$ cat src/rtl/lcd_capture.sv
// DMG LCD bus capture: synchronises the async LCD pins and emits 2-bit pixel writes at {line, column}.
// Latency: write strobe SYNC_STAGES+2 cycles after an LcdClk fall; no backpressure, writes are fire-and-forget.
module lcd_capture #(
    parameter int H_ACTIVE    = 160,
    parameter int V_ACTIVE    = 144,
    parameter int SYNC_STAGES = 2
) (
    input  logic        Clock,
    input  logic        ResetN,
    input  logic        LcdClk,
    input  logic        LcdHsync,
    input  logic        LcdVsync,
    input  logic [1:0]  LcdData,
    output logic [15:0] WrAddress,
    output logic [1:0]  Data,
    output logic        WE,
    output logic        WrClockEn,
    output logic        FrameDone,
    output logic [7:0]  FrameCount,
    output logic        Overrun
);

    localparam logic [7:0] H_MAX  = 8'(H_ACTIVE);
    localparam logic [7:0] V_END  = 8'(V_ACTIVE);
    localparam logic [7:0] V_LAST = 8'(V_ACTIVE - 1);

    typedef enum logic [1:0] {S_IDLE, S_ACTIVE, S_BLANK} state_t;

    logic [SYNC_STAGES-1:0]      r_clk_sync, r_hs_sync, r_vs_sync;
    logic [SYNC_STAGES-1:0][1:0] r_dat_sync;
    logic                        r_clk_hist, r_hs_hist, r_vs_hist;
    logic                        r_px_edge, r_hs_edge, r_vs_edge;
    logic [1:0]                  r_px_dat;

    state_t      r_state, w_state;
    logic [7:0]  r_x, w_x, r_y, w_y;
    logic        r_skip_hs, w_skip_hs;
    logic        r_ovr, w_ovr;
    logic [15:0] r_addr, w_addr;
    logic [1:0]  r_dat, w_dat;
    logic        r_we, w_we;
    logic        r_fd, w_fd;
    logic [7:0]  r_fc, w_fc;
    logic        r_wce;

    logic w_clk_s, w_hs_s, w_vs_s;
    assign w_clk_s = r_clk_sync[SYNC_STAGES-1];
    assign w_hs_s  = r_hs_sync[SYNC_STAGES-1];
    assign w_vs_s  = r_vs_sync[SYNC_STAGES-1];

    // Data shares the clock's stage count so the sampled value lines up with the detected fall.
    always_ff @(posedge Clock or negedge ResetN) begin
        if (!ResetN) begin
            r_clk_sync <= '0;
            r_hs_sync  <= '0;
            r_vs_sync  <= '0;
            r_dat_sync <= '0;
            r_clk_hist <= 1'b0;
            r_hs_hist  <= 1'b0;
            r_vs_hist  <= 1'b0;
            r_px_edge  <= 1'b0;
            r_hs_edge  <= 1'b0;
            r_vs_edge  <= 1'b0;
            r_px_dat   <= 2'd0;
        end else begin
            r_clk_sync <= {r_clk_sync[SYNC_STAGES-2:0], LcdClk};
            r_hs_sync  <= {r_hs_sync[SYNC_STAGES-2:0], LcdHsync};
            r_vs_sync  <= {r_vs_sync[SYNC_STAGES-2:0], LcdVsync};
            r_dat_sync <= {r_dat_sync[SYNC_STAGES-2:0], LcdData};
            r_clk_hist <= w_clk_s;
            r_hs_hist  <= w_hs_s;
            r_vs_hist  <= w_vs_s;
            r_px_edge  <= r_clk_hist & ~w_clk_s;
            r_hs_edge  <= ~r_hs_hist & w_hs_s;
            r_vs_edge  <= ~r_vs_hist & w_vs_s;
            r_px_dat   <= r_dat_sync[SYNC_STAGES-1];
        end
    end

    always_ff @(posedge Clock or negedge ResetN) begin
        if (!ResetN) begin
            r_state   <= S_IDLE;
            r_x       <= 8'd0;
            r_y       <= 8'd0;
            r_skip_hs <= 1'b0;
            r_ovr     <= 1'b0;
            r_addr    <= 16'd0;
            r_dat     <= 2'd0;
            r_we      <= 1'b0;
            r_fd      <= 1'b0;
            r_fc      <= 8'd0;
            r_wce     <= 1'b0;
        end else begin
            r_state   <= w_state;
            r_x       <= w_x;
            r_y       <= w_y;
            r_skip_hs <= w_skip_hs;
            r_ovr     <= w_ovr;
            r_addr    <= w_addr;
            r_dat     <= w_dat;
            r_we      <= w_we;
            r_fd      <= w_fd;
            r_fc      <= w_fc;
            r_wce     <= 1'b1;
        end
    end

    // Position updates first (vsync over hsync), then the pixel lands on the updated position.
    always_comb begin
        w_state   = r_state;
        w_x       = r_x;
        w_y       = r_y;
        w_skip_hs = r_skip_hs;
        w_ovr     = r_ovr;
        w_addr    = r_addr;
        w_dat     = r_dat;
        w_we      = 1'b0;
        w_fd      = 1'b0;
        w_fc      = r_fc;

        if (r_vs_edge) begin
            w_state   = S_ACTIVE;
            w_x       = 8'd0;
            w_y       = 8'd0;
            w_skip_hs = 1'b1;
            w_ovr     = 1'b0;
        end else if (r_hs_edge && r_state != S_IDLE) begin
            w_x = 8'd0;
            if (r_skip_hs) begin
                w_skip_hs = 1'b0;
            end else if (r_state == S_BLANK) begin
                w_ovr = 1'b1;
                w_y   = V_END;
            end else if (r_y == V_LAST) begin
                w_y     = V_END;
                w_fd    = 1'b1;
                w_fc    = r_fc + 8'd1;
                w_state = S_BLANK;
            end else begin
                w_y = r_y + 8'd1;
            end
        end

        if (r_px_edge && w_state == S_ACTIVE) begin
            if (w_x < H_MAX) begin
                w_addr = {w_y, w_x};
                w_dat  = r_px_dat;
                w_we   = 1'b1;
                w_x    = w_x + 8'd1;
            end else begin
                w_ovr = 1'b1;
            end
        end
    end

    assign WrAddress  = r_addr;
    assign Data       = r_dat;
    assign WE         = r_we;
    assign WrClockEn  = r_wce;
    assign FrameDone  = r_fd;
    assign FrameCount = r_fc;
    assign Overrun    = r_ovr;

endmodule

$ cat config.mk
export PLATFORM = ihp-sg13g2
export DESIGN_NAME = lcd_capture
export DESIGN_NICKNAME = d
export VERILOG_FILES = /design/src/rtl/lcd_capture.sv
export SDC_FILE = /design/constraint.sdc
export NUM_CORES = 1
export LEC_CHECK = 0
export ABC_CLOCK_PERIOD_IN_PS = 1800
export BUFFER_PORTS_ARGS = -buffer_cell sg13g2_buf_1
export CELL_PAD_IN_SITES_DETAIL_PLACEMENT = 1
export CELL_PAD_IN_SITES_GLOBAL_PLACEMENT = 1
export CORE_MARGIN = 17
export CORE_UTILIZATION = 47
export CTS_CLUSTER_DIAMETER = 40
export DETAILED_ROUTE_END_ITERATION = 6
export GPL_ROUTABILITY_DRIVEN = 0
export PLACE_DENSITY_LB_ADDON = 0.1
export SLEW_MARGIN = 25
export SYNTH_ARGS = -nofsm -noshare
export SYNTH_HDL_FRONTEND = slang
export SYNTH_SLANG_ARGS = --single-unit
$ cat constraint.sdc
create_clock -name Clock -period 1.8 [get_ports Clock]
set_clock_uncertainty 0.05 [all_clocks]
set_input_delay 0.27 -clock Clock [delete_from_list [all_inputs] [get_ports Clock]]
set_output_delay 0.27 -clock Clock [all_outputs]
set_load 0.01 [all_outputs]
==> flow_summary.yaml, run 1 <==
cells_and_area:
  nNetsFinal: 291
  final_util: 0.576
  nFillCells: 601
  insertedDiodeCount: 0
  area_growth_pct: 16.8
  layout-drive-gt1-share: 0.0847
logic_synthesis:
  synth_seq_cells: 67
  yosysSeqAreaShare: 0.662
  syn_inst: 212
  syn-cell-area_um2: 4960
  synth_nets: 219
  yosysWarnings: 1
  postSynthAreaPerCell_um2: 23.4
  yosysUniqueCellTypes: 32
grt:
  antenna_found_initial: 0
  grt_usage: 0.0629
  grt_pass1_vias: 1960
  grt_pass1_wl_mm: 12.8
  grt_max_degree: 17
  overflow: 0
clock_network:
  clk_latency_ns: 0.33
  htreeDepth: 4
  cts_sinks: 67
  clk_pin_slew_ns: 0.03
  cts_resized: 0
  root_buffer: "buf_4"
  cts_setup_buffers: 0
  cts_tree: "done"
  clk_path_buf_depth: 2
  numCtsBuffers: 17
  postCtsHoldBufs: 5
routing:
  wl_per_cell_um: 26.0
  ant_nets: 0
  drt-total-wl_mm: 7.68
  num_vias: 1761
  drt_iter0_markers: 105
  vias_per_cell: 5.97
  dr.pass1.iters: 4
  drc: 0
pwr:
  power.density_nw_per_um2: 595
  power_w: 0.00345
  vdd_ir_drop_max_mv: 4.50
  power_leakage_nw: 277
worst_setup_path:
  cp-endpoint: "r_x[1]"
  path_max_fanout: 8
  crit_required_ns: 1.97
  cp-startpoint: "r_y[0]"
  cp_slowest_cell: "dfrbpq_1"
  critPathKind: "reg2reg"
  r2r_slack_ns: 0.23
  crit_arrival_ns: 1.74
  r2r_start: "r_y[0]"
  r2r_end: "r_x[1]"
  crit_chain: "nand4_1 > nor4_2 > a21oi_2 > nand2_2 > inv_4 > buf_1 > nand2_1 > mux2_1"
  critPathMaxStageDelay_ns: 0.25
  end_kind: "flop"
  r2r.worst_path.cells: 8
  start_kind: "flop"
timing:
  timing_hold_violations_final: 0
  rsz0062_at_grt: "false"
  drv_fanout: 1
  worstMarginPinSlew_ns: 0.244
  maxSlewViolCount: 0
  timing.setup.tns_ns: 0
  finalSetupViolCount: 0
  relSlewSlack: 0.903
  layout_min_cycle_time_ns: 1.57
  period_share: 0.875
  max_freq_mhz: 635
  timing.hold.ws_ns: 0.144
outcome:
  violations: "max-fanout violations"
  status: "complete, but fails checks"
floorplanning:
  die_w_um: 137
  initial_core_util: 0.493
  fp.dieArea_um2: 18700
  nWellTaps: 0
  design.portCount: 37
  coreArea_um2: 10000
  rows: 26
  die_h_um: 137
flow_run:
  cap_violations: 0
placed_design:
  io_buffers: 36
  place_hpwl_mm: 5.66
min_path:
  hold_class: "reg2reg"
-- per-layer routing --
metal / vias up / track usage / routed length (um) / share of wire
Metal5: - / 0 / 0 / 0
Metal4: 0 / 0.00101 / 49 / 0.0064
Metal3: 10 / 0.0991 / 3480 / 0.45
Metal2: 798 / 0.158 / 4150 / 0.54
Metal1: 953 / - / - / -
-- kinds of logic (layout without fill, tap and decap cells) --
group / after synthesis / after routing / share of synthesized area
buffers and inverters: 11 / 94 / 0.0275
other: 1 / 1 / 0.00146
AOI/OAI and AO/OA: 18 / 18 / 0.0381
xor gates and xnor gates: 13 / 13 / 0.0381
and+or+nand+nor: 80 / 80 / 0.152
muxes: 22 / 22 / 0.0806
DFF: 67 / 67 / 0.662
-- cells in the mapped netlist (all sizes together) --
cell type | n | area share
nand3 | 5 | 0.0092
nor4 | 5 | 0.013
a221oi | 1 | 0.0029
buf | 5 | 0.020
mux2 | 22 | 0.081
xor2 | 3 | 0.0088
nand2b | 8 | 0.015
nand2 | 14 | 0.022
o21ai | 6 | 0.011
nor2b | 7 | 0.013
and3 | 3 | 0.0077
or2 | 1 | 0.0018
a21o | 3 | 0.0077
nand4 | 5 | 0.011
inv | 6 | 0.0077
and4 | 5 | 0.015
xnor2 | 10 | 0.029
a21oi | 6 | 0.012
nor3 | 3 | 0.0055
a22oi | 2 | 0.0044
nor2 | 13 | 0.019
and2 | 11 | 0.020
tiehi | 1 | 0.0015
dfrbpq | 67 | 0.66
-- power by group --
group	switching [W]	total [W]	internal, W
registers	0.0000426	0.00216	0.00211
logic	0.0000933	0.000179	0.0000856
clock network	0.000422	0.00111	0.000691
-- registers in the layout (all words and copies together), names as in the netlist --
| signal | cells |
|---|---|
| WrAddress | 16 |
| FrameCount | 8 |
| r_x | 8 |
| r_y | 8 |
| r_dat_sync | 4 |
| Data | 2 |
| r_clk_sync | 2 |
| r_hs_sync | 2 |
| r_px_dat | 2 |
| r_state | 2 |
| r_vs_sync | 2 |
| FrameDone | 1 |
| Overrun | 1 |
| WE | 1 |
| WrClockEn | 1 |
| r_clk_hist | 1 |
| r_hs_edge | 1 |
| r_hs_hist | 1 |
| r_px_edge | 1 |
| r_skip_hs | 1 |
| r_vs_edge | 1 |
| r_vs_hist | 1 |
-- cell type report --
type	count	area, um^2	share of cell area
Tie cell	1	7.26	0.00125
Sequential cell	67	3280	0.567
Clock buffer	17	392	0.0677
Clock inverter	13	70.8	0.0122
Inverter	6	38.1	0.00658
Multi-Input combinational cell	133	1530	0.264
Timing Repair Buffer	58	470	0.0812
-- worst min-delay path by stage --
stage | endpoint | slack [ns] | cells past startpoint | startpoint
finish | r_hs_sync[1] | 0.14 | 0 | r_hs_sync[0]
global route | r_dat_sync[2] | 0.15 | 0 | r_dat_sync[0]
CTS | r_px_dat[0] | 0.14 | 0 | r_dat_sync[2]
detailed placement | r_px_dat[0] | 0.13 | 0 | r_dat_sync[2]
global placement | r_dat_sync[3] | 0.13 | 0 | r_dat_sync[1]
floorplan | r_clk_sync[1] | 0.13 | 0 | r_clk_sync[0]
-- cells in the final DEF (no fill, tap or decap), drive strengths merged --
master	count
nand2b	8
nand2	14
and4	5
buf	70
a21oi	6
nor3	3
nand3	5
and2	11
a221oi	1
dlygate4sd3	5
xor2	3
xnor2	10
nand4	5
mux2	22
and3	3
or2	1
a21o	3
inv	19
dfrbpq	67
tiehi	1
nor2	13
a22oi	2
nor2b	7
nor4	5
o21ai	6
-- per-stage QoR --
stage	instances	setup WS (ns)	area, um^2
2_1_floorplan	212	0.510	4960
3_3_place_gp	260	0.285	5250
3_5_place_dp	260	0.218	5250
4_1_cts	295	0.212	5790
5_1_grt	295	0.0645	5790
6_report	295	0.225	5790
-- critical path: cells and delay by family, from the launching register on --
kind	cells	cell delay, ns
buf+inv	2	0.20
simple gates	4	0.64
compound gates	1	0.17
mux	1	0.16
flops	1	0.25
(Power assumes the default switching activity.)
==> run 2: changes to the inputs <==
CORE_UTILIZATION = 49   (was 47)
CTS_BUF_LIST = sg13g2_buf_4 sg13g2_buf_8   (was unset)
SLEW_MARGIN = unset   (was 25)
==> flow_summary.yaml, run 2 (synthesized netlist as in run 1, its figures left out) <==
cells_and_area:
  nNetsFinal: 296
  area_growth_pct: 17.5
  final_util: 0.594
  insertedDiodeCount: 0
  layout_commonest_cell: "dfrbpq_1"
  final_cell_mix: "dfrbpq_1, buf_1, mux2_1"
  nFillCells: 588
  largest_reg_flops: 16
  layout-drive-gt1-share: 0.0800
pwr:
  p_switching_w: 0.000556
  p_int_w: 0.00289
  combPwrFrac: 0.052
  p_sw_frac: 0.161
  vdd_ir_drop_max_mv: 3.75
  pwr-share-seq: 0.625
  power.share.clock: 0.322
  power_leakage_nw: 260
  power.density_nw_per_um2: 592
  power_w: 0.00345
floorplanning:
  fp.dieArea_um2: 18100
  nWellTaps: 0
  rows: 26
  coreArea_um2: 9810
  die_h_um: 135
  die_w_um: 135
  initial_core_util: 0.505
  design.portCount: 37
grt:
  overflow: 0
  antenna_found_initial: 0
  grt_usage: 0.0672
  grt_pass1_wl_mm: 13.1
  grt_max_degree: 17
  grt_pass1_vias: 1972
routing:
  drt_iter0_markers: 119
  wl_metal2_mm: 4.54
  dr_wl_metal3_mm: 3.29
  vias_per_cell: 5.93
  drt-total-wl_mm: 7.88
  drc: 0
  wl_per_cell_um: 26.3
  dr.pass1.iters: 4
  ant_nets: 0
  num_vias: 1780
  wl_metal4_um: 62
timing:
  layout_min_cycle_time_ns: 1.58
  max_freq_mhz: 632
  timing_hold_violations_final: 0
  worstMarginPinSlew_ns: 0.246
  timing.setup.tns_ns: 0
  finalSetupViolCount: 0
  maxSlewViolCount: 0
  relSlewSlack: 0.902
  period_share: 0.878
  rsz0062_at_grt: "false"
  drv_fanout: 1
clock_network:
  cts_sinks: 67
  clk_latency_ns: 0.33
  cts_tree: "done"
  root_buffer: "buf_4"
  htreeDepth: 4
  clk_path_buf_depth: 2
  clk_pin_slew_ns: 0.03
  numCtsBuffers: 17
worst_setup_path:
  crit_arrival_ns: 1.75
  start_kind: "flop"
  r2r.worst_path.cells: 9
  path_max_fanout: 8
  end_kind: "flop"
  critPathKind: "reg2reg"
  crit_required_ns: 1.97
placed_design:
  io_buffers: 36
  place_hpwl_mm: 5.72
min_path:
  hold_class: "reg2reg"
  hold_depth: 0
outcome:
  status: "complete, but fails checks"
  violations: "max-fanout violations"
flow_run:
  cap_violations: 0
## run 2: cell count changes in the layout (fill, tap and decap cells not counted)
cell / delta
buf_1: +6
buf_2: -1
## run 2: power by group through the flow
stage          combinational [W]  sequential (W)  clock [W]
3_3_place_gp            0.000176         0.00217          0
4_1_cts                 0.000185         0.00216    0.00114
2_1_floorplan           0.000103         0.00217          0
6_report                0.000180         0.00216    0.00111
3_5_place_dp            0.000177         0.00218          0
5_1_grt                 0.000202         0.00216    0.00120
## run 2: cell type report
cell class,instances,area (um^2),share of cell area
multi-input combinational,133,1530,0.263
timing repair buffer,63,504,0.0866
clock buffer,17,392,0.0673
inverter,6,38.1,0.00654
clock inverter,13,70.8,0.0121
sequential,67,3280,0.564
tie,1,7.26,0.00125
## run 2: per-stage QoR
step	instance area, um^2	hold slack, ns	worst slack, ns	cells
finish	5820	0.143	0.219	300
global route	5820	0.146	0.0904	300
CTS	5810	0.145	0.112	298
detailed placement	5260	0.136	0.132	263
global placement	5260	0.134	0.260	263
floorplan	4960	0.134	0.510	212
## run 2: worst paths after layout
path / startpoint / end / slack [ns]
setup / recovery: r_y[0] / r_x[2] / 0.22
hold / removal: r_hs_sync[0] / r_hs_sync[1] / 0.14
setup reg to reg: r_y[0] / r_x[2] / 0.22
hold reg to reg: r_hs_sync[0] / r_hs_sync[1] / 0.14
max in group asynchronous: ResetN / WrAddress[11] / 1.14
min in group asynchronous: ResetN / FrameCount[4] / 0.26
## run 2: routing by layer
layer	GRT usage	part of all wire	vias up
Metal5	0	0	-
Metal4	0.000782	0.0079	0
Metal3	0.0963	0.42	18
Metal2	0.182	0.58	813
Metal1	-	-	949
## run 2: repair_timing
item	in CTS	in global routing
setup endpoints to repair	0	7
setup buffers	0	2
gates resized for setup	0	0
hold buffers	5	0
endpoints found under the hold margin	5	0
## run 2: worst max-delay path, stage by stage, from the launching register on
cell	delay [ns]
dfrbpq_1	0.25
nand4_1	0.11
buf_2	0.12
nor4_2	0.23
a21oi_2	0.16
nand2_2	0.08
inv_4	0.06
buf_1	0.15
nand3_1	0.09
mux2_1	0.16
